Note: the PDK is modified. The flow below ran on ASAP7 with modified .lib files, in which the cells' delays, pin capacitances and power were randomly rescaled. The results are therefore not those of the original ASAP7. The other PDK files (.lef, .gds, wire RC) are unchanged.

## src/rtl/time_set_entry.sv

```systemverilog
// Button-driven BCD time-entry controller. Debounces four buttons, edits an
// hh:mm:ss buffer and, on confirm, strobes hour, minute and second digits out
// on set1:set0 with a one-cycle load per field.
module time_set_entry #(
    parameter int unsigned DEB_CYCLES   = 500000,
    parameter int unsigned REPEAT_DELAY = 25000000,
    parameter int unsigned REPEAT_RATE  = 5000000,
    parameter int unsigned TIMEOUT      = 500000000
) (
    input  logic       CLK,
    input  logic       RST_n,
    input  logic       btn_mode,
    input  logic       btn_up,
    input  logic       btn_down,
    input  logic       btn_ok,
    output logic [3:0] set0,
    output logic [3:0] set1,
    output logic [1:0] field,
    output logic       load,
    output logic       EN_setalarm
);
    localparam int unsigned DCW  = (DEB_CYCLES > 1) ? $clog2(DEB_CYCLES) : 1;
    localparam int unsigned RMAX = (REPEAT_DELAY > REPEAT_RATE) ? REPEAT_DELAY : REPEAT_RATE;
    localparam int unsigned RCW  = $clog2(RMAX + 1);
    localparam int unsigned TCW  = $clog2(TIMEOUT + 1);

    typedef enum logic [2:0] {
        StIdle, StEditHour, StEditMin, StEditSec, StCommit0, StCommit1, StCommit2
    } state_t;

    // Button bit order: 0 mode, 1 up, 2 down, 3 ok.
    logic [3:0]     r_sync1, r_sync2, r_deb;
    logic [DCW-1:0] r_dcnt [4];
    logic [3:0]     w_press;
    // Auto-repeat, index 0 up, 1 down.
    logic [RCW-1:0] r_rcnt [2];
    logic [1:0]     r_rfirst;
    logic [1:0]     w_rep;

    state_t         r_state, w_state_d;
    logic [7:0]     r_buf_h, r_buf_m, r_buf_s;
    logic [7:0]     r_com_h, r_com_m, r_com_s;
    logic [7:0]     r_disp;
    logic [TCW-1:0] r_idle;

    logic           w_ev_mode, w_ev_up, w_ev_dn, w_ev_ok, w_any_ev;
    logic           w_editing, w_copy_in, w_copy_out, w_step, w_step_up;
    logic [1:0]     w_sel;
    logic [7:0]     w_sel_bcd, w_stepped;

    // One BCD step of a {tens, ones} pair; hours wrap at 24, others at 60.
    function automatic logic [7:0] bcd_step(input logic [7:0] v, input logic up,
                                            input logic hour);
        logic [3:0] t, o;
        t = v[7:4];
        o = v[3:0];
        if (up) begin
            if ((hour && t == 4'd2 && o == 4'd3) || (!hour && t == 4'd5 && o == 4'd9))
                return 8'h00;
            else if (o == 4'd9) return {t + 4'd1, 4'd0};
            else return {t, o + 4'd1};
        end else begin
            if (t == 4'd0 && o == 4'd0) return hour ? 8'h23 : 8'h59;
            else if (o == 4'd0) return {t - 4'd1, 4'd9};
            else return {t, o - 4'd1};
        end
    endfunction

    // Synchronize raw buttons, then flip the debounced level after a stable run.
    always_ff @(posedge CLK or negedge RST_n) begin
        if (!RST_n) begin
            r_sync1 <= '0;
            r_sync2 <= '0;
            r_deb   <= '0;
            for (int i = 0; i < 4; i++) r_dcnt[i] <= '0;
        end else begin
            r_sync1 <= {btn_ok, btn_down, btn_up, btn_mode};
            r_sync2 <= r_sync1;
            for (int i = 0; i < 4; i++) begin
                if (r_sync2[i] == r_deb[i]) begin
                    r_dcnt[i] <= '0;
                end else if (r_dcnt[i] == DCW'(DEB_CYCLES - 1)) begin
                    r_deb[i]  <= r_sync2[i];
                    r_dcnt[i] <= '0;
                end else begin
                    r_dcnt[i] <= r_dcnt[i] + DCW'(1);
                end
            end
        end
    end

    // Press event fires in the cycle the debounced level is about to rise.
    always_comb begin
        w_press = '0;
        for (int i = 0; i < 4; i++)
            w_press[i] = r_sync2[i] & ~r_deb[i] & (r_dcnt[i] == DCW'(DEB_CYCLES - 1));
    end

    // Repeat fires REPEAT_DELAY cycles after the press, then every REPEAT_RATE.
    always_comb begin
        w_rep = '0;
        for (int j = 0; j < 2; j++)
            w_rep[j] = r_deb[j+1] & (r_rfirst[j] ? (r_rcnt[j] == RCW'(REPEAT_RATE))
                                                  : (r_rcnt[j] == RCW'(REPEAT_DELAY)));
    end

    // Auto-repeat counters for up/down, cleared whenever the button is released.
    always_ff @(posedge CLK or negedge RST_n) begin
        if (!RST_n) begin
            r_rfirst <= '0;
            for (int j = 0; j < 2; j++) r_rcnt[j] <= '0;
        end else begin
            for (int j = 0; j < 2; j++) begin
                if (w_press[j+1]) begin
                    r_rcnt[j]   <= RCW'(1);
                    r_rfirst[j] <= 1'b0;
                end else if (!r_deb[j+1]) begin
                    r_rcnt[j]   <= '0;
                    r_rfirst[j] <= 1'b0;
                end else if (w_rep[j]) begin
                    r_rcnt[j]   <= RCW'(1);
                    r_rfirst[j] <= 1'b1;
                end else begin
                    r_rcnt[j] <= r_rcnt[j] + RCW'(1);
                end
            end
        end
    end

    assign w_ev_mode = w_press[0];
    assign w_ev_up   = w_press[1] | w_rep[0];
    assign w_ev_dn   = w_press[2] | w_rep[1];
    assign w_ev_ok   = w_press[3];
    assign w_any_ev  = w_ev_mode | w_ev_up | w_ev_dn | w_ev_ok;
    assign w_editing = (r_state == StEditHour) || (r_state == StEditMin) ||
                       (r_state == StEditSec);

    // Field code of the field being edited or committed, and its buffer digits.
    always_comb begin
        w_sel = 2'd0;
        case (r_state)
            StEditHour, StCommit0: w_sel = 2'd2;
            StEditMin,  StCommit1: w_sel = 2'd1;
            default:               w_sel = 2'd0;
        endcase
        w_sel_bcd = r_buf_s;
        case (w_sel)
            2'd2:    w_sel_bcd = r_buf_h;
            2'd1:    w_sel_bcd = r_buf_m;
            default: w_sel_bcd = r_buf_s;
        endcase
        w_stepped = bcd_step(w_sel_bcd, w_step_up, w_sel == 2'd2);
    end

    // Next-state decode and output drive; ok beats mode, and mode beats a step.
    always_comb begin
        w_state_d   = r_state;
        w_copy_in   = 1'b0;
        w_copy_out  = 1'b0;
        w_step      = 1'b0;
        w_step_up   = 1'b0;
        set0        = 4'd0;
        set1        = 4'd0;
        field       = 2'd0;
        load        = 1'b0;
        EN_setalarm = 1'b0;
        case (r_state)
            StIdle: begin
                if (w_ev_mode) begin
                    w_state_d = StEditHour;
                    w_copy_in = 1'b1;
                end
            end
            StEditHour, StEditMin, StEditSec: begin
                EN_setalarm = 1'b1;
                field       = w_sel;
                {set1, set0} = r_disp;
                if (w_ev_ok) begin
                    w_state_d = StCommit0;
                end else if (w_ev_mode) begin
                    w_state_d = (r_state == StEditHour) ? StEditMin :
                                (r_state == StEditMin)  ? StEditSec : StEditHour;
                end else if (w_ev_up ^ w_ev_dn) begin
                    w_step    = 1'b1;
                    w_step_up = w_ev_up;
                end else if (!w_any_ev && r_idle == TCW'(TIMEOUT - 1)) begin
                    w_state_d = StIdle;
                end
            end
            StCommit0, StCommit1, StCommit2: begin
                EN_setalarm  = 1'b1;
                load         = 1'b1;
                field        = w_sel;
                {set1, set0} = w_sel_bcd;
                if (r_state == StCommit0)      w_state_d = StCommit1;
                else if (r_state == StCommit1) w_state_d = StCommit2;
                else begin
                    w_state_d  = StIdle;
                    w_copy_out = 1'b1;
                end
            end
            default: w_state_d = StIdle;
        endcase
    end

    // State, edit buffer, committed copy, display register and idle timer.
    always_ff @(posedge CLK or negedge RST_n) begin
        if (!RST_n) begin
            r_state <= StIdle;
            r_buf_h <= '0;
            r_buf_m <= '0;
            r_buf_s <= '0;
            r_com_h <= '0;
            r_com_m <= '0;
            r_com_s <= '0;
            r_disp  <= '0;
            r_idle  <= '0;
        end else begin
            r_state <= w_state_d;
            r_disp  <= w_sel_bcd;
            if (w_copy_in) begin
                r_buf_h <= r_com_h;
                r_buf_m <= r_com_m;
                r_buf_s <= r_com_s;
            end else if (w_step) begin
                case (w_sel)
                    2'd2:    r_buf_h <= w_stepped;
                    2'd1:    r_buf_m <= w_stepped;
                    default: r_buf_s <= w_stepped;
                endcase
            end
            if (w_copy_out) begin
                r_com_h <= r_buf_h;
                r_com_m <= r_buf_m;
                r_com_s <= r_buf_s;
            end
            if (!w_editing || w_any_ev) r_idle <= '0;
            else                        r_idle <= r_idle + TCW'(1);
        end
    end
endmodule

```

## config.mk

```make
export PLATFORM = asap7
export DESIGN_NAME = time_set_entry
export DESIGN_NICKNAME = d
export VERILOG_FILES = /design/src/rtl/time_set_entry.sv
export SDC_FILE = /design/constraint.sdc
export NUM_CORES = 1
export LEC_CHECK = 0
export ABC_AREA = 1
export BUFFER_PORTS_ARGS = -buffer_cell BUFx2_ASAP7_75t_R
export CAP_MARGIN = 0
export CORE_UTILIZATION = 43
export CORNER = TC
export CTS_BUF_LIST = BUFx2_ASAP7_75t_R BUFx4_ASAP7_75t_R BUFx8_ASAP7_75t_R
export DETAILED_ROUTE_END_ITERATION = 16
export GPL_ROUTABILITY_DRIVEN = 0
export PLACE_DENSITY = 0.74
export SYNTH_ARGS = -nofsm -noshare
export SYNTH_HDL_FRONTEND = slang
export SYNTH_SLANG_ARGS = --single-unit
export TC_NLDM_LIB_FILES = /design/modified/asap7sc7p5t_AO_RVT_TT_nldm_211120.lib /design/modified/asap7sc7p5t_INVBUF_RVT_TT_nldm_220122.lib /design/modified/asap7sc7p5t_OA_RVT_TT_nldm_211120.lib /design/modified/asap7sc7p5t_SIMPLE_RVT_TT_nldm_211120.lib /design/modified/asap7sc7p5t_SEQ_RVT_TT_nldm_220123.lib
```

## constraint.sdc

```tcl
# times in ps, capacitances in fF
create_clock -name CLK -period 435 [get_ports CLK]
set_input_delay 43.5 -clock CLK [delete_from_list [all_inputs] [get_ports CLK]]
set_output_delay 43.5 -clock CLK [all_outputs]
set_load 2 [all_outputs]
```

## asap7_excerpts/config.mk

```make
# Excerpt of asap7/config.mk
# A value set with ?= is a default, which the design's own settings replace.
export DONT_USE_CELLS          = *x1p*_ASAP7* *xp*_ASAP7*
export DONT_USE_CELLS          += SDF* ICG*
export IO_PLACER_H             ?= M4
export IO_PLACER_V             ?= M5
export MIN_ROUTING_LAYER       ?= M2
export MIN_CLK_ROUTING_LAYER   ?= M4
export MAX_ROUTING_LAYER       ?= M7
```

## asap7_excerpts/tech.lef

```lef
# Excerpt of asap7/lef/asap7_tech_1x_201209.lef
LAYER M1
  TYPE ROUTING ;
  DIRECTION VERTICAL ;
  PITCH 0.036 ;
  WIDTH 0.018 ;
END M1
LAYER M2
  TYPE ROUTING ;
  DIRECTION HORIZONTAL ;
  WIDTH 0.018 ;
  PITCH 0.045 0.036 ;
END M2
LAYER M3
  TYPE ROUTING ;
  DIRECTION VERTICAL ;
  PITCH 0.036 ;
  WIDTH 0.018 ;
END M3
LAYER M4
  TYPE ROUTING ;
  DIRECTION HORIZONTAL ;
  PITCH 0.048 ;
  WIDTH 0.024 ;
END M4
LAYER M5
  TYPE ROUTING ;
  DIRECTION VERTICAL ;
  PITCH 0.048 ;
  WIDTH 0.024 ;
END M5
LAYER M6
  TYPE ROUTING ;
  DIRECTION HORIZONTAL ;
  PITCH 0.064 ;
  WIDTH 0.032 ;
END M6
LAYER M7
  TYPE ROUTING ;
  DIRECTION VERTICAL ;
  PITCH 0.064 ;
  WIDTH 0.032 ;
  TYPE ROUTING ;
  DIRECTION VERTICAL ;
END M7
# Excerpt of asap7/lef/asap7sc7p5t_28_R_1x_220121a.lef
SITE asap7sc7p5t
  CLASS CORE ;
  SIZE 0.054 BY 0.270 ;
END asap7sc7p5t
```

## asap7_excerpts/setRC.tcl

```tcl
# Excerpt of asap7/setRC.tcl
# Resistance in kohm and capacitance in fF, per um of wire. Final timing uses extracted values instead.
set_layer_rc -layer M2 -resistance 4.62311E-02 -capacitance 1.84542E-01
set_layer_rc -layer M3 -resistance 3.63251E-02 -capacitance 1.53955E-01
set_layer_rc -layer M4 -resistance 2.03083E-02 -capacitance 1.89434E-01
set_layer_rc -layer M5 -resistance 1.93005E-02 -capacitance 1.71593E-01
set_layer_rc -layer M6 -resistance 1.18619E-02 -capacitance 1.76146E-01
set_layer_rc -layer M7 -resistance 1.25311E-02 -capacitance 1.47030E-01
set_wire_rc -signal -resistance 3.23151E-02 -capacitance 1.73323E-01
set_wire_rc -clock -resistance 5.13971E-02 -capacitance 1.44549E-01
```

## asap7_excerpts/modified/cells.lib

```liberty
/* Modified .lib (not the original ASAP7 values) */
/* Excerpt of the modified library that the flow read. It holds, for a selection of cell families,
   the type with the most instances after synthesis of the first run. Some cells of the worst setup
   path after synthesis of the first run are included. Some of that path's arcs have their delay
   table, with only the index points near the path's slews and loads. Where several tables fit an
   arc's edges, the slowest sets its delay; tables that set no delay on this path are left out. The
   other tables are samples, cut to their first index points. All files have the units and
   conditions of the first. Other cells, attributes and tables are omitted. */
/* /design/modified/asap7sc7p5t_AO_RVT_TT_nldm_211120.lib (modified) */
library (asap7sc7p5t_AO_RVT_TT_nldm_211120) {
  delay_model : table_lookup;
  capacitive_load_unit (1,ff);
  leakage_power_unit : "1pW";
  time_unit : "1ps";
  voltage_unit : "1V";
  nom_voltage : 0.7;
  lu_table_template (delay_template_7x7_x1) {
    variable_1 : input_net_transition;
    variable_2 : total_output_net_capacitance;
  }
  cell (AOI21x1_ASAP7_75t_R) {
    area : 0.11664;
    leakage_power () {
      value : 102.837;
    }
    pin (Y) {
      direction : output;
      function : "(!A1 * !B) + (!A2 * !B)";
      timing () {
        related_pin : "B";
        timing_sense : negative_unate;
        timing_type : combinational;
        when : "(A1 * !A2)";
        cell_rise (delay_template_7x7_x1) {
          index_1 ("20, 40, 80");
          index_2 ("0.36, 0.72");
          values ( \
            "18.0464, 20.5352", \
            "23.2359, 26.4546", \
            "29.953, 34.3603" \
          );
        }
      }
    }
    pin (A1) {
      direction : input;
      capacitance : 1.09027;
      rise_capacitance : 1.07685;
      fall_capacitance : 1.09027;
    }
    pin (A2) {
      direction : input;
      capacitance : 0.944023;
      rise_capacitance : 0.944023;
      fall_capacitance : 0.943216;
    }
    pin (B) {
      direction : input;
      capacitance : 1.11168;
      rise_capacitance : 1.11168;
      fall_capacitance : 1.10975;
    }
  }
}
/* /design/modified/asap7sc7p5t_INVBUF_RVT_TT_nldm_220122.lib (modified) */
library (asap7sc7p5t_INVBUF_RVT_TT_nldm_211120) {
  lu_table_template (delay_template_7x7_x1) {
    variable_1 : input_net_transition;
    variable_2 : total_output_net_capacitance;
  }
  cell (BUFx2_ASAP7_75t_R) {
    area : 0.0729;
    leakage_power () {
      value : 124.148;
    }
    pin (Y) {
      direction : output;
      function : "A";
      timing () {
        related_pin : "A";
        timing_sense : positive_unate;
        timing_type : combinational;
        cell_rise (delay_template_7x7_x1) {
          index_1 ("5, 10, 20");
          index_2 ("1.44, 2.88");
          values ( \
            "22.795, 27.258", \
            "25.1878, 29.557", \
            "29.5362, 33.935" \
          );
        }
      }
    }
    pin (A) {
      direction : input;
      capacitance : 0.571679;
      rise_capacitance : 0.571679;
      fall_capacitance : 0.571626;
    }
  }
  cell (INVx1_ASAP7_75t_R) {
    area : 0.04374;
    leakage_power () {
      value : 69.576;
    }
    pin (Y) {
      direction : output;
      function : "!A";
    }
    pin (A) {
      direction : input;
      capacitance : 0.551736;
      rise_capacitance : 0.551736;
      fall_capacitance : 0.551486;
    }
  }
  cell (INVx2_ASAP7_75t_R) {
    area : 0.05832;
    pin (Y) {
      direction : output;
      function : "!A";
      timing () {
        related_pin : "A";
        timing_sense : negative_unate;
        timing_type : combinational;
        cell_rise (delay_template_7x7_x1) {
          index_1 ("20, 40");
          index_2 ("1.44, 2.88, 5.76");
          values ( \
            "19.3737, 25.9336, 36.3659", \
            "26.0206, 35.1461, 48.6696" \
          );
        }
      }
    }
    pin (A) {
      direction : input;
      capacitance : 1.0616;
      rise_capacitance : 1.0616;
      fall_capacitance : 1.06053;
    }
  }
}
/* /design/modified/asap7sc7p5t_OA_RVT_TT_nldm_211120.lib (modified) */
library (asap7sc7p5t_OA_RVT_TT_nldm_211120) {
  lu_table_template (delay_template_7x7_x1) {
    variable_1 : input_net_transition;
    variable_2 : total_output_net_capacitance;
  }
  cell (OAI21x1_ASAP7_75t_R) {
    area : 0.11664;
    leakage_power () {
      value : 110.667;
    }
    pin (Y) {
      direction : output;
      function : "(!A1 * !A2) + (!B)";
      timing () {
        related_pin : "A1";
        timing_sense : negative_unate;
        timing_type : combinational;
        cell_rise (delay_template_7x7_x1) {
          index_1 ("5, 10");
          index_2 ("0.72, 1.44, 2.88");
          values ( \
            "13.1211, 16.7404, 23.9232", \
            "15.0477, 18.7033, 25.9315" \
          );
        }
      }
    }
    pin (A1) {
      direction : input;
      capacitance : 0.967788;
      rise_capacitance : 0.967788;
      fall_capacitance : 0.954434;
    }
    pin (A2) {
      direction : input;
      capacitance : 0.828672;
      rise_capacitance : 0.828672;
      fall_capacitance : 0.828607;
    }
    pin (B) {
      direction : input;
      capacitance : 1.0881;
      rise_capacitance : 1.08624;
      fall_capacitance : 1.0881;
    }
  }
}
/* /design/modified/asap7sc7p5t_SIMPLE_RVT_TT_nldm_211120.lib (modified) */
library (asap7sc7p5t_SIMPLE_RVT_TT_nldm_211120) {
  lu_table_template (delay_template_7x7_x1) {
    variable_1 : input_net_transition;
    variable_2 : total_output_net_capacitance;
  }
  power_lut_template (power_template_7x7_x1) {
    variable_1 : input_transition_time;
    variable_2 : total_output_net_capacitance;
  }
  cell (AND3x1_ASAP7_75t_R) {
    area : 0.08748;
    leakage_power () {
      value : 99.7524;
    }
    pin (Y) {
      direction : output;
      function : "(A * B * C)";
      timing () {
        related_pin : "A";
        timing_sense : positive_unate;
        timing_type : combinational;
        cell_rise (delay_template_7x7_x1) {
          index_1 ("5, 10");
          index_2 ("0.72, 1.44");
          values ( \
            "37.4545, 43.9224", \
            "39.6703, 46.2191" \
          );
        }
      }
    }
    pin (A) {
      direction : input;
      capacitance : 0.572062;
      rise_capacitance : 0.571429;
      fall_capacitance : 0.572062;
    }
    pin (B) {
      direction : input;
      capacitance : 0.536425;
      rise_capacitance : 0.536425;
      fall_capacitance : 0.524868;
    }
    pin (C) {
      direction : input;
      capacitance : 0.535721;
      rise_capacitance : 0.535721;
      fall_capacitance : 0.523099;
    }
  }
  cell (NAND2x1_ASAP7_75t_R) {
    area : 0.08748;
    leakage_power () {
      value : 67.5143;
    }
    pin (Y) {
      direction : output;
      function : "(!A) + (!B)";
      timing () {
        related_pin : "A";
        timing_sense : negative_unate;
        timing_type : combinational;
        cell_rise (delay_template_7x7_x1) {
          index_1 ("20, 40");
          index_2 ("0.72, 1.44, 2.88, 5.76");
          values ( \
            "17.6408, 21.005, 27.5387, 40.3845", \
            "23.8913, 28.3587, 36.0026, 48.9682" \
          );
        }
      }
      internal_power () {
        related_pin : "B";
        rise_power (power_template_7x7_x1) {
          index_1 ("5, 10, 20");
          index_2 ("0.72, 1.44");
          values ( \
            "0.160933, 0.167335", \
            "0.154602, 0.159617", \
            "0.148338, 0.152155" \
          );
        }
      }
    }
    pin (A) {
      direction : input;
      capacitance : 0.742637;
      rise_capacitance : 0.742637;
      fall_capacitance : 0.715478;
    }
    pin (B) {
      direction : input;
      capacitance : 0.742748;
      rise_capacitance : 0.741632;
      fall_capacitance : 0.742748;
    }
  }
  cell (NOR2x1_ASAP7_75t_R) {
    area : 0.08748;
    leakage_power () {
      value : 85.3453;
    }
    pin (Y) {
      direction : output;
      function : "(!A * !B)";
      internal_power () {
        related_pin : "B";
        rise_power (power_template_7x7_x1) {
          index_1 ("5, 10, 20");
          index_2 ("0.72, 1.44");
          values ( \
            "0.166499, 0.169762", \
            "0.16122, 0.166241", \
            "0.157596, 0.160271" \
          );
        }
      }
    }
    pin (A) {
      direction : input;
      capacitance : 0.86117;
      rise_capacitance : 0.828819;
      fall_capacitance : 0.86117;
    }
    pin (B) {
      direction : input;
      capacitance : 0.874775;
      rise_capacitance : 0.874775;
      fall_capacitance : 0.872651;
    }
  }
  cell (NOR3x1_ASAP7_75t_R) {
    area : 0.16038;
    pin (Y) {
      direction : output;
      function : "(!A * !B * !C)";
      timing () {
        related_pin : "A";
        timing_sense : negative_unate;
        timing_type : combinational;
        cell_fall (delay_template_7x7_x1) {
          index_1 ("40, 80, 160");
          index_2 ("2.88, 5.76, 11.52");
          values ( \
            "32.7401, 44.6985, 67.0141", \
            "43.5862, 59.6185, 84.271", \
            "58.9437, 80.9672, 113.395" \
          );
        }
      }
    }
    pin (A) {
      direction : input;
      capacitance : 1.13162;
      rise_capacitance : 1.13162;
      fall_capacitance : 1.12897;
    }
    pin (B) {
      direction : input;
      capacitance : 1.09926;
      rise_capacitance : 1.05519;
      fall_capacitance : 1.09926;
    }
    pin (C) {
      direction : input;
      capacitance : 1.06227;
      rise_capacitance : 1.01355;
      fall_capacitance : 1.06227;
    }
  }
  cell (OR3x1_ASAP7_75t_R) {
    area : 0.08748;
    leakage_power () {
      value : 65.1991;
    }
    pin (Y) {
      direction : output;
      function : "(A) + (B) + (C)";
      timing () {
        related_pin : "A";
        timing_sense : positive_unate;
        timing_type : combinational;
        cell_rise (delay_template_7x7_x1) {
          index_1 ("5, 10");
          index_2 ("0.72, 1.44");
          values ( \
            "19.824, 24.3838", \
            "22.3208, 26.872" \
          );
        }
      }
    }
    pin (A) {
      direction : input;
      capacitance : 0.437717;
      rise_capacitance : 0.437717;
      fall_capacitance : 0.436165;
    }
    pin (B) {
      direction : input;
      capacitance : 0.409266;
      rise_capacitance : 0.40089;
      fall_capacitance : 0.409266;
    }
    pin (C) {
      direction : input;
      capacitance : 0.409478;
      rise_capacitance : 0.40032;
      fall_capacitance : 0.409478;
    }
  }
  cell (TIEHIx1_ASAP7_75t_R) {
    area : 0.04374;
    leakage_power () {
      value : 0.868065;
    }
    pin (H) {
      direction : output;
      function : "1";
    }
  }
  cell (XOR2x2_ASAP7_75t_R) {
    area : 0.16038;
    leakage_power () {
      value : 315.869;
    }
    pin (Y) {
      direction : output;
      function : "(A * !B) + (!A * B)";
      timing () {
        related_pin : "A";
        timing_sense : positive_unate;
        timing_type : combinational;
        when : "!B";
        cell_rise (delay_template_7x7_x1) {
          index_1 ("5, 10");
          index_2 ("1.44, 2.88");
          values ( \
            "27.3248, 31.959", \
            "28.7558, 33.3868" \
          );
        }
      }
    }
    pin (A) {
      direction : input;
      capacitance : 0.893212;
      rise_capacitance : 0.813973;
      fall_capacitance : 0.893212;
    }
    pin (B) {
      direction : input;
      capacitance : 0.94287;
      rise_capacitance : 0.94287;
      fall_capacitance : 0.935407;
    }
  }
}
/* /design/modified/asap7sc7p5t_SEQ_RVT_TT_nldm_220123.lib (modified) */
library (asap7sc7p5t_SEQ_RVT_TT_nldm_220123) {
  lu_table_template (delay_template_7x7) {
    variable_1 : input_net_transition;
    variable_2 : total_output_net_capacitance;
  }
  power_lut_template (passive_power_template_7x1) {
    variable_1 : input_transition_time;
  }
  cell (DFFASRHQNx1_ASAP7_75t_R) {
    area : 0.37908;
    leakage_power () {
      value : 236.615;
    }
    pin (QN) {
      direction : output;
      function : "IQN";
      timing () {
        related_pin : "CLK";
        timing_sense : non_unate;
        timing_type : rising_edge;
        cell_rise (delay_template_7x7) {
          index_1 ("5, 10, 20");
          index_2 ("1.44, 2.88");
          values ( \
            "70.026, 80.602", \
            "72.1625, 82.7457", \
            "76.3447, 86.9164" \
          );
        }
      }
    }
    pin (CLK) {
      direction : input;
      capacitance : 0.342545;
      rise_capacitance : 0.342545;
      fall_capacitance : 0.341211;
      internal_power () {
        when : "(!D * !RESETN * !SETN * !QN)";
        rise_power (passive_power_template_7x1) {
          index_1 ("5, 10, 20");
          values ( \
            "0.208271, 0.206004, 0.202198" \
          );
        }
      }
    }
    pin (D) {
      direction : input;
      capacitance : 0.415642;
      rise_capacitance : 0.415642;
      fall_capacitance : 0.413479;
    }
    pin (RESETN) {
      direction : input;
      capacitance : 0.547445;
      rise_capacitance : 0.547445;
      fall_capacitance : 0.54562;
    }
    pin (SETN) {
      direction : input;
      capacitance : 0.798793;
      rise_capacitance : 0.797158;
      fall_capacitance : 0.798793;
    }
    ff (IQN,IQNN) {
      clear : "!SETN";
      clocked_on : "CLK";
      next_state : "!D";
      preset : "!RESETN";
    }
  }
}
```

(results with the modified .lib)
Yosys cells after proc, flatten, opt, wreduce, memory -nomap -nowiden
Cells that the tools add are included.
Widths: inputs -> output; s select.
{"block": "classes", "n_bitwise": 24, "eq_ne": 31, "reduce_logical": 33, "n_addsub": 11, "n_mux": 68}
{"operator": "$mux 19", "n": 8}
{"operator": "$mux 25", "n": 6}
{"operator": "$mux 8", "n": 14}
{"operator": "$add 19x1->19 const B", "n": 4}
{"operator": "$eq 19x19->1 const B", "n": 4}
{"operator": "$add 25x1->25 const B", "n": 2}
{"operator": "$eq 25x23->1 const B", "n": 2}
{"operator": "$eq 25x25->1 const B", "n": 2}
{"operator": "$add 29x1->29 const B", "n": 1}
{"operator": "$eq 29x29->1 const B", "n": 1}
{"operator": "$mux 29", "n": 1}
{"operator": "$mux 1", "n": 23}
{"operator": "$mux 3", "n": 7}
{"operator": "$pmux 4 s2", "n": 2}
{"operator": "$pmux 8 s2", "n": 1}
{"operator": "$reduce_and 2->1", "n": 7}
{"operator": "$and 1x1->1", "n": 10}
{"operator": "$eq 3x3->1 const B", "n": 3}
{"operator": "$pmux 3 s3", "n": 1}
{"operator": "$add 4x1->4 const B", "n": 2}
{"operator": "$eq 4x2->1 const B", "n": 2}
{"operator": "$logic_not 4->1", "n": 2}
{"operator": "$ne 4x4->1 const B", "n": 2}
{"operator": "$not 1->1", "n": 8}
{"operator": "other kinds (25)", "n": 52}
{"block": "word_totals", "reg_bits": 228, "wordCells": 190, "output_inout_bits": 12}

Longest topological paths before layout
Gate-level depths: netlist of the first run.
{"block": "logic_depth", "word_depth": 14, "mapped_depth": 16, "ltp_nobuf": 15}

Worst setup path before layout of the first run
Ideal clock, no wire load.
{"block": "synth_timing", "path_kind": "flip-flop to flip-flop", "start": "register r_rcnt[27] (netlist bit)", "end": "register r_rcnt[39] (netlist bit)", "synth_period_minus_slack_ps": 489.3, "t_arrival_ps": 455.5, "path_stages_with_launch": 15, "path_slack_ps": -54.3, "setup_time_ps": 33.8, "t_required_ps": 401.2, "n_path_buf": 0, "cell_sequence": "DFFASRHQNx1 > INVx1 > NAND2x1 > NOR2x1 > NAND2x1 > NOR2x1 > INVx1 > NOR2x1 > INVx2 > NOR2x1 > NAND2x2 > NOR3x1 > INVx1 > NAND2x1 > AOI21x1"}
{"block": "synth_via", "elab_chain_len": 6}
{"item": "from (decl)", "line": "36", "source": "logic [RCW-1:0] r_rcnt [2];"}
{"item": "from (signal, indexed assignment)", "line": "124", "source": "r_rcnt[j] <= r_rcnt[j] + RCW'(1);"}
{"item": "branches (longest 3 deep; another with $add 25x1->25)"}
{"item": "$mux 25 *", "line": "120", "source": "end else if (w_rep[j]) begin"}
{"item": "$mux 25 *", "line": "117", "source": "end else if (!r_deb[j+1]) begin"}
{"item": "$mux 25 *", "line": "114", "source": "if (w_press[j+1]) begin"}
Mark *: on every way between the ends.
A chain may end at the register's enable or synchronous reset.

Worst setup path after layout of the first run
{"block": "layout_timing", "start": "register r_state[2]", "end": "output port set1[2]"}
{"block": "layout_via", "elab_chain_len": 6}
{"item": "from (decl)", "line": "40", "source": "state_t r_state, w_state_d;"}
{"item": "from (signal assigned)", "line": "209", "source": "r_state <= StIdle;"}
{"item": "from (signal assigned)", "line": "219", "source": "r_state <= w_state_d;"}
{"item": "$eq 3x2->1 (tied with other cells)", "line": "141, 167"}
{"item": "$reduce_or 2->1", "line": "141", "source": "case (r_state)"}
{"item": "$pmux 2 s2", "line": "141"}
{"item": "$eq 2x1->1 or $eq 2x2->1 (tied branches)", "line": "147", "source": "case (w_sel)"}
{"item": "$pmux 8 s2", "line": "147"}
{"item": "$pmux 4 s2 *", "line": "167", "source": "case (r_state)"}
{"item": "to (decl)", "line": "17", "source": "output logic [3:0] set1,"}
Mark *: on every way between the ends. The rest lies on a longest branch, timed or not.

Cells and area after synthesis of the first run, for the excerpt's cell types
{"lib_cell": "NOR2x1", "n": 282, "area_um2": 24.669}
{"lib_cell": "NAND2x1", "n": 244, "area_um2": 21.345}
{"lib_cell": "INVx1", "n": 229, "area_um2": 10.016}
{"lib_cell": "DFFASRHQNx1", "n": 228, "area_um2": 86.430}
{"lib_cell": "AOI21x1", "n": 74, "area_um2": 8.631}
{"lib_cell": "AND3x1", "n": 64, "area_um2": 5.599}
{"lib_cell": "OAI21x1", "n": 51, "area_um2": 5.949}
{"lib_cell": "NOR3x1", "n": 34, "area_um2": 5.453}
{"lib_cell": "OR3x1", "n": 27, "area_um2": 2.362}
{"lib_cell": "BUFx2", "n": 17, "area_um2": 1.239}
{"lib_cell": "XOR2x2", "n": 15, "area_um2": 2.406}
{"lib_cell": "INVx2", "n": 4, "area_um2": 0.233}
{"lib_cell": "TIEHIx1", "n": 1, "area_um2": 0.044}
{"lib_cell": "types not in the excerpt (23)", "n": 325, "area_um2": 40.066}
{"lib_cell": "all cells", "n": 1595, "area_um2": 214.443}

Cell delays on the worst setup path before layout of the first run
Ideal clock, no wire load.
{"block": "synth_path_start", "path_kind": "flip-flop to flip-flop", "launch_clock_arrival_ps": 0.0}
{"lib_cell": "DFFASRHQNx1", "pins": "CLK -> QN", "edge_in_out": "rise -> rise", "input_transition_ps": 0.0, "output_load_fF": 2.20, "cell_delay_ps": 73.5, "t_out_ps": 73.5}
{"lib_cell": "INVx1", "pins": "A -> Y", "edge_in_out": "rise -> fall", "input_transition_ps": 41.2, "output_load_fF": 0.72, "cell_delay_ps": 23.4, "t_out_ps": 96.8}
{"lib_cell": "NAND2x1", "pins": "A -> Y", "edge_in_out": "fall -> rise", "input_transition_ps": 25.4, "output_load_fF": 2.15, "cell_delay_ps": 26.4, "t_out_ps": 123.2}
{"lib_cell": "NOR2x1", "pins": "B -> Y", "edge_in_out": "rise -> fall", "input_transition_ps": 31.8, "output_load_fF": 1.29, "cell_delay_ps": 20.1, "t_out_ps": 143.3}
{"lib_cell": "NAND2x1", "pins": "B -> Y", "edge_in_out": "fall -> rise", "input_transition_ps": 26.6, "output_load_fF": 2.15, "cell_delay_ps": 24.4, "t_out_ps": 167.7}
{"lib_cell": "NOR2x1", "pins": "B -> Y", "edge_in_out": "rise -> fall", "input_transition_ps": 31.9, "output_load_fF": 0.55, "cell_delay_ps": 15.4, "t_out_ps": 183.1}
{"lib_cell": "INVx1", "pins": "A -> Y", "edge_in_out": "fall -> rise", "input_transition_ps": 19.8, "output_load_fF": 2.19, "cell_delay_ps": 31.9, "t_out_ps": 215.0}
{"lib_cell": "NOR2x1", "pins": "B -> Y", "edge_in_out": "rise -> fall", "input_transition_ps": 41.3, "output_load_fF": 1.60, "cell_delay_ps": 24.4, "t_out_ps": 239.4}
{"lib_cell": "INVx2", "pins": "A -> Y", "edge_in_out": "fall -> rise", "input_transition_ps": 31.2, "output_load_fF": 1.96, "cell_delay_ps": 26.0, "t_out_ps": 265.4}
{"lib_cell": "NOR2x1", "pins": "B -> Y", "edge_in_out": "rise -> fall", "input_transition_ps": 29.1, "output_load_fF": 3.13, "cell_delay_ps": 28.1, "t_out_ps": 293.5}
{"lib_cell": "NAND2x2", "pins": "B -> Y", "edge_in_out": "fall -> rise", "input_transition_ps": 40.0, "output_load_fF": 6.92, "cell_delay_ps": 36.4, "t_out_ps": 329.9}
{"lib_cell": "NOR3x1", "pins": "A -> Y", "edge_in_out": "rise -> fall", "input_transition_ps": 45.7, "output_load_fF": 4.10, "cell_delay_ps": 39.6, "t_out_ps": 369.5}
{"lib_cell": "INVx1", "pins": "A -> Y", "edge_in_out": "fall -> rise", "input_transition_ps": 52.4, "output_load_fF": 2.16, "cell_delay_ps": 47.7, "t_out_ps": 417.2}
{"lib_cell": "NAND2x1", "pins": "B -> Y", "edge_in_out": "rise -> fall", "input_transition_ps": 55.7, "output_load_fF": 1.11, "cell_delay_ps": 18.6, "t_out_ps": 435.7}
{"lib_cell": "AOI21x1", "pins": "B -> Y", "edge_in_out": "fall -> rise", "input_transition_ps": 25.0, "output_load_fF": 0.42, "cell_delay_ps": 19.8, "t_out_ps": 455.5}
{"block": "synth_capture", "t_arrival_ps": 455.5, "t_required_ps": 401.2, "path_slack_ps": -54.3}

(results with the modified .lib)
==> summary.md, run 1 <==
| Metric | Value |
|---|---|
| Total GRT Usage | 8.56% |
| Die area | 592 um^2 |
| Nets | 2256 |
| Clock skew | 8.53 ps |
| Ports | 18 |
| Worst reg-to-reg path cell count | 16 |
| Max FO, Critical Path | 6 |
| Global Route M3 Usage | 19.0% |
| M4 GRT Util | 1.33% |
| Adder-Cell Fraction of Synth Area | 0% |
| Setup TNS | -2778 ps |
| CP max-delay cell | DFFASRHQNx1 |
| CTS tree | built |
| Worst min-delay path class | input port to async pin |
| Fillers | 2362 |
| Number of core rows | 82 |
| WL final | 4150 um |
| Clk buf depth | 3 |
| Setup crit start kind | register |
| Seq/Total Area, Yosys | 40.3% |
| Num CTS Buffers | 25 |
| Final Cycle Share | 122% |
| M2 wire length | 1530 um |
| Period minus WS final | 533 ps |
| Vias in the first global route | 14.7k |
| Slew @ Worst Pin | 221 ps |
| Mapped Area | 214 um^2 |
| Clock root cell | BUFx8 |
| Simple-gate share of the synthesized area | 39.1% |
| CP cell instances | BUFx6f, INVx6, NAND3x2, NAND2x2, BUFx3, NAND2x1, NAND2x1, NOR2x2, BUFx6f, OAI22x1, BUFx3 |
| DR iter-0 viols | 286 |
| Max-cap viol count | 0 |
| M3 WL | 2230 um |
| Worst-path clk slew | 20 ps |
| Cells after Synth | 1595 |
| Drt pass-1 iters | 4 |
| Remaining routing DRC violations | 0 |
| Worst-Skew Late Latency | 118 ps |
| Maximum resistive drop on vdd | 0.00131 V |
| Synthesis-to-finish area growth | 30.7% |
| FMAX | 1880 MHz |
| Distinct cells, synth | 36 |
| Ant. Diodes | 0 |
| PnR Total Power | 0.000684 W |
| Vias | 15.4k |
| Hold violation count in the final report | 0 |
| Vias/cell | 6.33 |
| Seq cells post-synth | 228 |
| DIE HEIGHT | 24.3 um |
| Leak | 239 nW |
| Failing checks | setup timing |
| CTS Sinks | 228 |
| Htree depth | 1 |
| Final core utilization | 56.8% |
| Core area | 494 um^2 |
| Hold slack | 22.1 ps |
| Status | finished, violations left |
| Compound-Gate Fraction of Synth Area | 12.3% |
| Commonest non-fill, non-tap cell in the layout | BUFx3 |
| Post-synthesis xor/xnor area fraction | 2.03% |
| Most frequent cells in the layout | BUFx3, NOR2x1, DFFASRHQNx1, TIEHIx1, NAND2x1 |
| Required @ worst endpoint | 392 ps |
| Syn Area/Cell | 0.134 um^2 |
| Setup violators final | 69 |
| M2 Resource Use GR | 19.9% |
| Slew Limit Fails | 0 |
| First-pass GRT wire length | 6820 um |
| Wirelength per Cell | 1.71 um |
| Slew headroom | 31.0% |
| Share of layout cells above drive strength 1 | 32.9% |
| Global routing's busiest layer | M2 |
| Routed wl M4 | 330 um |
| Post-route ant nets | 0 |
| Largest family of logic cells by synthesized area | simple AND/OR/NAND/NOR gates |
| Die Width | 24.3 um |
| Setup crit end kind | primary output |
| Synth Warn # | 1 |
| Gr ovfl total | 0 |
| Fin worst setup slack | -97.7 ps |
| Starting Density | 43.4% |
| DP HPWL | 3040 um |
| Port buffer count | 17 |
| Arrival time worst endpoint | 489 ps |
| Largest net degree at the start of global routing | 104 |
| RSZ-0062 raised after global routing | yes |
| Pwr dens | 2440 nW/um^2 |
| CP Class | register to primary output |
| Max incr delay on CP | 90 ps |
## metal layers
layer / up-vias / share of wire (%)
M7: - / 0
M3: 640 / 54
M5: 0 / 1.4
M4: 41 / 8.0
M6: 0 / 0
M2: 8592 / 37
M1: 6123 / -
## where the power goes
group / leakage (nW) / internal, W / switching [W]
clock network: 7.06 / 0.000179 / 0.000190
logic: 205 / 0.0000116 / 0.0000316
registers: 26.6 / 0.000269 / 0.00000244
total: 239 / 0.000459 / 0.000224
## sequential cells by signal, indices dropped and copies added (netlist names)
register / count
r_com_h: 8
r_sync1: 4
r_disp: 8
r_com_s: 8
r_buf_s: 8
r_sync2: 4
r_state: 3
r_idle: 29
r_rfirst: 2
r_dcnt: 76
r_rcnt: 50
r_com_m: 8
r_buf_h: 8
r_buf_m: 8
r_deb: 4
## cells in the mapped netlist (all sizes together)
cell type | instances | area share [%]
NOR2 | 297 | 13
NAND2 | 263 | 11
INV | 238 | 5.0
DFFASRHQN | 228 | 40
NAND3 | 81 | 6.4
AOI21 | 74 | 4.0
AO21 | 71 | 2.9
AND3 | 64 | 2.6
OAI21 | 51 | 2.8
OA21 | 41 | 2.0
NOR3 | 34 | 2.5
OR3 | 27 | 1.1
BUF | 26 | 1.2
AND4 | 19 | 0.91
XOR2 | 17 | 1.3
OR2 | 16 | 0.65
AND2 | 15 | 0.61
OR4 | 11 | 0.52
XNOR2 | 10 | 0.75
OAI22 | 8 | 0.54
AOI211 | 1 | 0.082
OA211 | 1 | 0.054
OR5 | 1 | 0.054
TIEHI | 1 | 0.020
## worst paths after layout
path	from	to	slack (ps)
setup / recovery	r_state[2]	set1[2]	-98
hold / removal	RST_n	r_idle[20]	22
setup reg to reg	r_state[0]	r_buf_h[5]	-82
hold reg to reg	r_sync1[1]	r_sync2[1]	65
max in group asynchronous	RST_n	r_com_h[3]	326
min in group CLK	btn_mode	r_sync1[0]	22
## area by class of cell
cell class | count | area (um^2) | share of cell area (%)
multi-input cells | 1103 | 121 | 43.2
tie cells | 228 | 9.97 | 3.56
well taps | 164 | 4.78 | 1.71
clock inverters | 12 | 0.714 | 0.255
inverters | 238 | 11.7 | 4.16
flip-flops and latches | 228 | 86.4 | 30.8
repair buffers | 425 | 40.6 | 14.5
clock buffers | 32 | 5.09 | 1.81
repair inverters | 1 | 0.0729 | 0.0260
## worst max-delay path: cells and delay by family (launching register included)
kind	cells	cell delay (ps)
buffers and inverters	5	160
and+or+nand+nor	5	104
DFF	1	90
AOI/OAI and AO/OA	1	15
## per-stage QoR
| stage | cell area (um^2) | setup slack, ps | instances |
|---|---|---|---|
| 3_3_place_gp | 258 | -58.2 | 2282 |
| 4_1_cts | 274 | -93.2 | 2395 |
| 2_1_floorplan | 227 | -46.2 | 1822 |
| 3_5_place_dp | 258 | -64.0 | 2282 |
| 5_1_grt | 280 | -114 | 2431 |
| 6_report | 280 | -97.7 | 2431 |
## cell families after synthesis
group / after synthesis
other: 1
AO/OA/AOI/OAI: 247
flip-flops: 228
XOR/XNOR: 27
AND/OR/NAND/NOR: 828
buffers and inverters: 264
## repair_timing
action                                  4_1_cts  5_1_grt
hold buffers                                 20        0
pin swaps                                    73       97
endpoints found under the hold margin       107        0
endpoints found under the setup margin       92      117
setup buffers                                46       40
cloned                                        3        1
Power figures use the tool's default switching activity.
==> run 2: changes to the inputs <==
- CORE_UTILIZATION: 43 -> 50
- PLACE_DENSITY: 0.74 -> 0.81
- SLEW_MARGIN: unset -> 40
- TNS_END_PERCENT: unset -> 1
(results with the modified .lib)
==> run 2 against run 1 <==
  * Final cell count is 3.3% lower
  * First-iteration DRC count up 14%
  * Via count is 1.0% lower
  * Maximum frequency fell by 6.8%
  * Clock skew is 1.7 ps higher
  * Non-clock buffer count fell by 72
  * The run still ends with setup timing unresolved
==> summary.md, run 2 (synthesis results as in run 1) <==
| Metric | Value |
|---|---|
| Slew Limit Fails | 0 (unchanged) |
| Post-route ant nets | 0 (unchanged) |
| Total GRT Usage | 9.92% (+1.4 points) |
| Sw Ratio | 33.8% (+0.99 points) |
| Area occupied by multi-input gates | 117 um^2 (-3.6%) |
| CTS tree | built |
| Gr ovfl total | 0 (unchanged) |
| Worst-path clk slew | 23 ps (+3 ps) |
| Share of layout cells above drive strength 1 | 27.4% (-5.4 points) |
| Slew @ Worst Pin | 152 ps (-68.4 ps) |
| Setup crit start kind | register |
| Synthesis-to-finish area growth | 24.5% |
| Maximum resistive drop on vdd | 0.00150 V (+14%) |
| DP HPWL | 3080 um (+1.3%) |
| CTS Sinks | 228 (unchanged) |
| Worst slack, placed | -58.3 ps (+5.67 ps) |
| Clock skew | 10.2 ps (+1.71 ps) |
| Die area | 516 um^2 (-13%) |
| Hold violation count in the final report | 0 (unchanged) |
| Final core utilization | 62.9% (+6.1 points) |
| Largest register FFs | 76 (unchanged) |
| Port buffer count | 17 (unchanged) |
| Period minus WS final | 572 ps (+39.1 ps) |
| WL final | 4110 um (-1.0%) |
| Failing checks | setup timing |
| Worst min-delay path class | input port to register |
| Ports | 18 (unchanged) |
| Setup violators final | 72 (+4.3%) |
| Vias/cell | 6.48 (+2.3%) |
| FMAX | 1750 MHz (-6.8%) |
| Clk buf depth | 3 (unchanged) |
| Crit path to | set1[2] |
| CP Class | register to primary output |
| Leak | 213 nW (-11%) |
| Ant. Diodes | 0 (unchanged) |
| RR Endpoint | r_buf_m[5] |
| Final Cycle Share | 131% (+9.0 points) |
| Max FO, Critical Path | 6 (unchanged) |
| Remaining routing DRC violations | 0 (unchanged) |
| Vias in the first global route | 14.6k (-0.082%) |
| DIE HEIGHT | 22.7 um (-6.7%) |
| Worst reg-to-reg path cell count | 14 (-2) |
| PnR Total Power | 0.000694 W (+1.5%) |
| DR iter-0 viols | 327 (+14%) |
| Power Internal | 0.000459 W (about the same) |
| Largest net degree at the start of global routing | 101 (-2.9%) |
| Arrival time worst endpoint | 528 ps (+39 ps) |
| Vias | 15.2k (-1.0%) |
| Nets | 2185 (-3.1%) |
| Htree depth | 1 (unchanged) |
| Pwr dens | 2600 nW/um^2 (+6.7%) |
| Fin worst setup slack | -137 ps (-39.1 ps) |
| Required @ worst endpoint | 392 ps (about the same) |
| M2 wire length | 1460 um (-4.6%) |
| Die Width | 22.7 um (-6.7%) |
| Num CTS Buffers | 26 (+4.0%) |
| Net Switching | 0.000235 W (+4.6%) |
| Slew headroom | 52.4% (+21 points) |
| Wirelength per Cell | 1.75 um (+2.4%) |
| First-pass GRT wire length | 6890 um (+0.92%) |
| Worst-Skew Late Latency | 141 ps (+23 ps) |
| Reg2reg start | r_state[2] |
| Crit. Startpoint | r_state[2] |
| Commonest non-fill, non-tap cell in the layout | BUFx3 |
| Fillers | 2018 (-15%) |
| M3 WL | 2160 um (-3.1%) |
| Number of core rows | 76 (-7.3%) |
| Max-cap viol count | 0 (unchanged) |
| Setup crit end kind | primary output |
| Most frequent cells in the layout | BUFx3, NOR2x1, NAND2x1 |
| Core area | 424 um^2 (-14%) |
| Routed wl M4 | 399 um (+21%) |
| Clock root cell | BUFx4 |
| RSZ-0062 raised after global routing | yes |
| Status | finished, violations left |
| Clk pwr share | 54.6% (+0.6 points) |
| Drt pass-1 iters | 4 (unchanged) |
| Sequential power share | 39.1% (-0.6 points) |
| Starting Density | 50.5% (+7.1 points) |
| R2R Setup Slk | -79 ps (+3 ps) |
| Most flops, register | r_dcnt |
| Comb pwr share | 6.3% (about the same) |
| Setup TNS | -3481 ps (-703 ps) |
| Register Area | 86.4 um^2 (unchanged) |
| Largest registers | r_dcnt: 76 flops, r_rcnt: 50 flops, r_idle: 29 flops |
-- run 2: metal layers --
layer | up-vias | global-route usage [%] | share of wire, %
M1 | 5997 | - | -
M2 | 8411 | 23.5 | 36
M3 | 756 | 21.6 | 53
M4 | 71 | 1.35 | 9.7
M5 | 0 | 1.74 | 2.0
M6 | 0 | 0 | 0
M7 | - | 0 | 0
-- run 2: final cells by class --
type / instances / area share [%]
Clock buffer: 32 / 1.88
Clock inverter: 16 / 0.371
Inverter: 238 / 4.21
Multi-Input combinational cell: 1104 / 43.7
Sequential cell: 228 / 32.4
Tap cell: 152 / 1.66
Tie cell: 228 / 3.74
Timing Repair Buffer: 353 / 12.1
-- run 2: worst max-delay path, cell delays in order, from the launching register on --
cell,delay (ps)
DFFASRHQNx1,108
BUFx3,50
NAND3x2,34
NAND2x2,30
NAND2x1,21
NAND2x1,15
NOR2x1,23
BUFx6f,31
BUFx6f,23
OAI22x1,14
BUFx3,35
-- run 2: power by group through the flow --
stage	combinational [W]	clock, W	sequential (W)
after floorplan	0.0000213	0	0.000279
after global placement	0.0000387	0	0.000279
after detailed placement	0.0000393	0	0.000280
after CTS	0.0000433	0.000383	0.000271
after global routing	0.0000482	0.000406	0.000271
final	0.0000438	0.000379	0.000271
-- run 2: worst min-delay path by stage --
stage / depth (start not counted) / from / end
3_3_place_gp: 1 / btn_up / r_sync1[1]
3_5_place_dp: 1 / btn_mode / r_sync1[0]
2_1_floorplan: 0 / RST_n / r_buf_h[0]
5_1_grt: 6 / btn_down / r_sync1[2]
6_report: 6 / btn_down / r_sync1[2]
4_1_cts: 6 / btn_up / r_sync1[1]
-- run 2: per-stage QoR --
step | cell area (um^2) | hold slack [ps] | std cells
2_1_floorplan | 225 | 17.3 | 1822
3_3_place_gp | 255 | 51.6 | 2267
3_5_place_dp | 255 | 51.7 | 2267
4_1_cts | 266 | 13.2 | 2351
5_1_grt | 267 | 10.5 | 2351
6_report | 267 | 21.2 | 2351
-- run 2: what timing repair did --
item,in CTS,in global routing
endpoints found under the hold margin,104,0
pin swaps,23,26
gates cloned,2,0
setup endpoints to repair,120,131
hold buffers,26,0
setup buffers,8,0
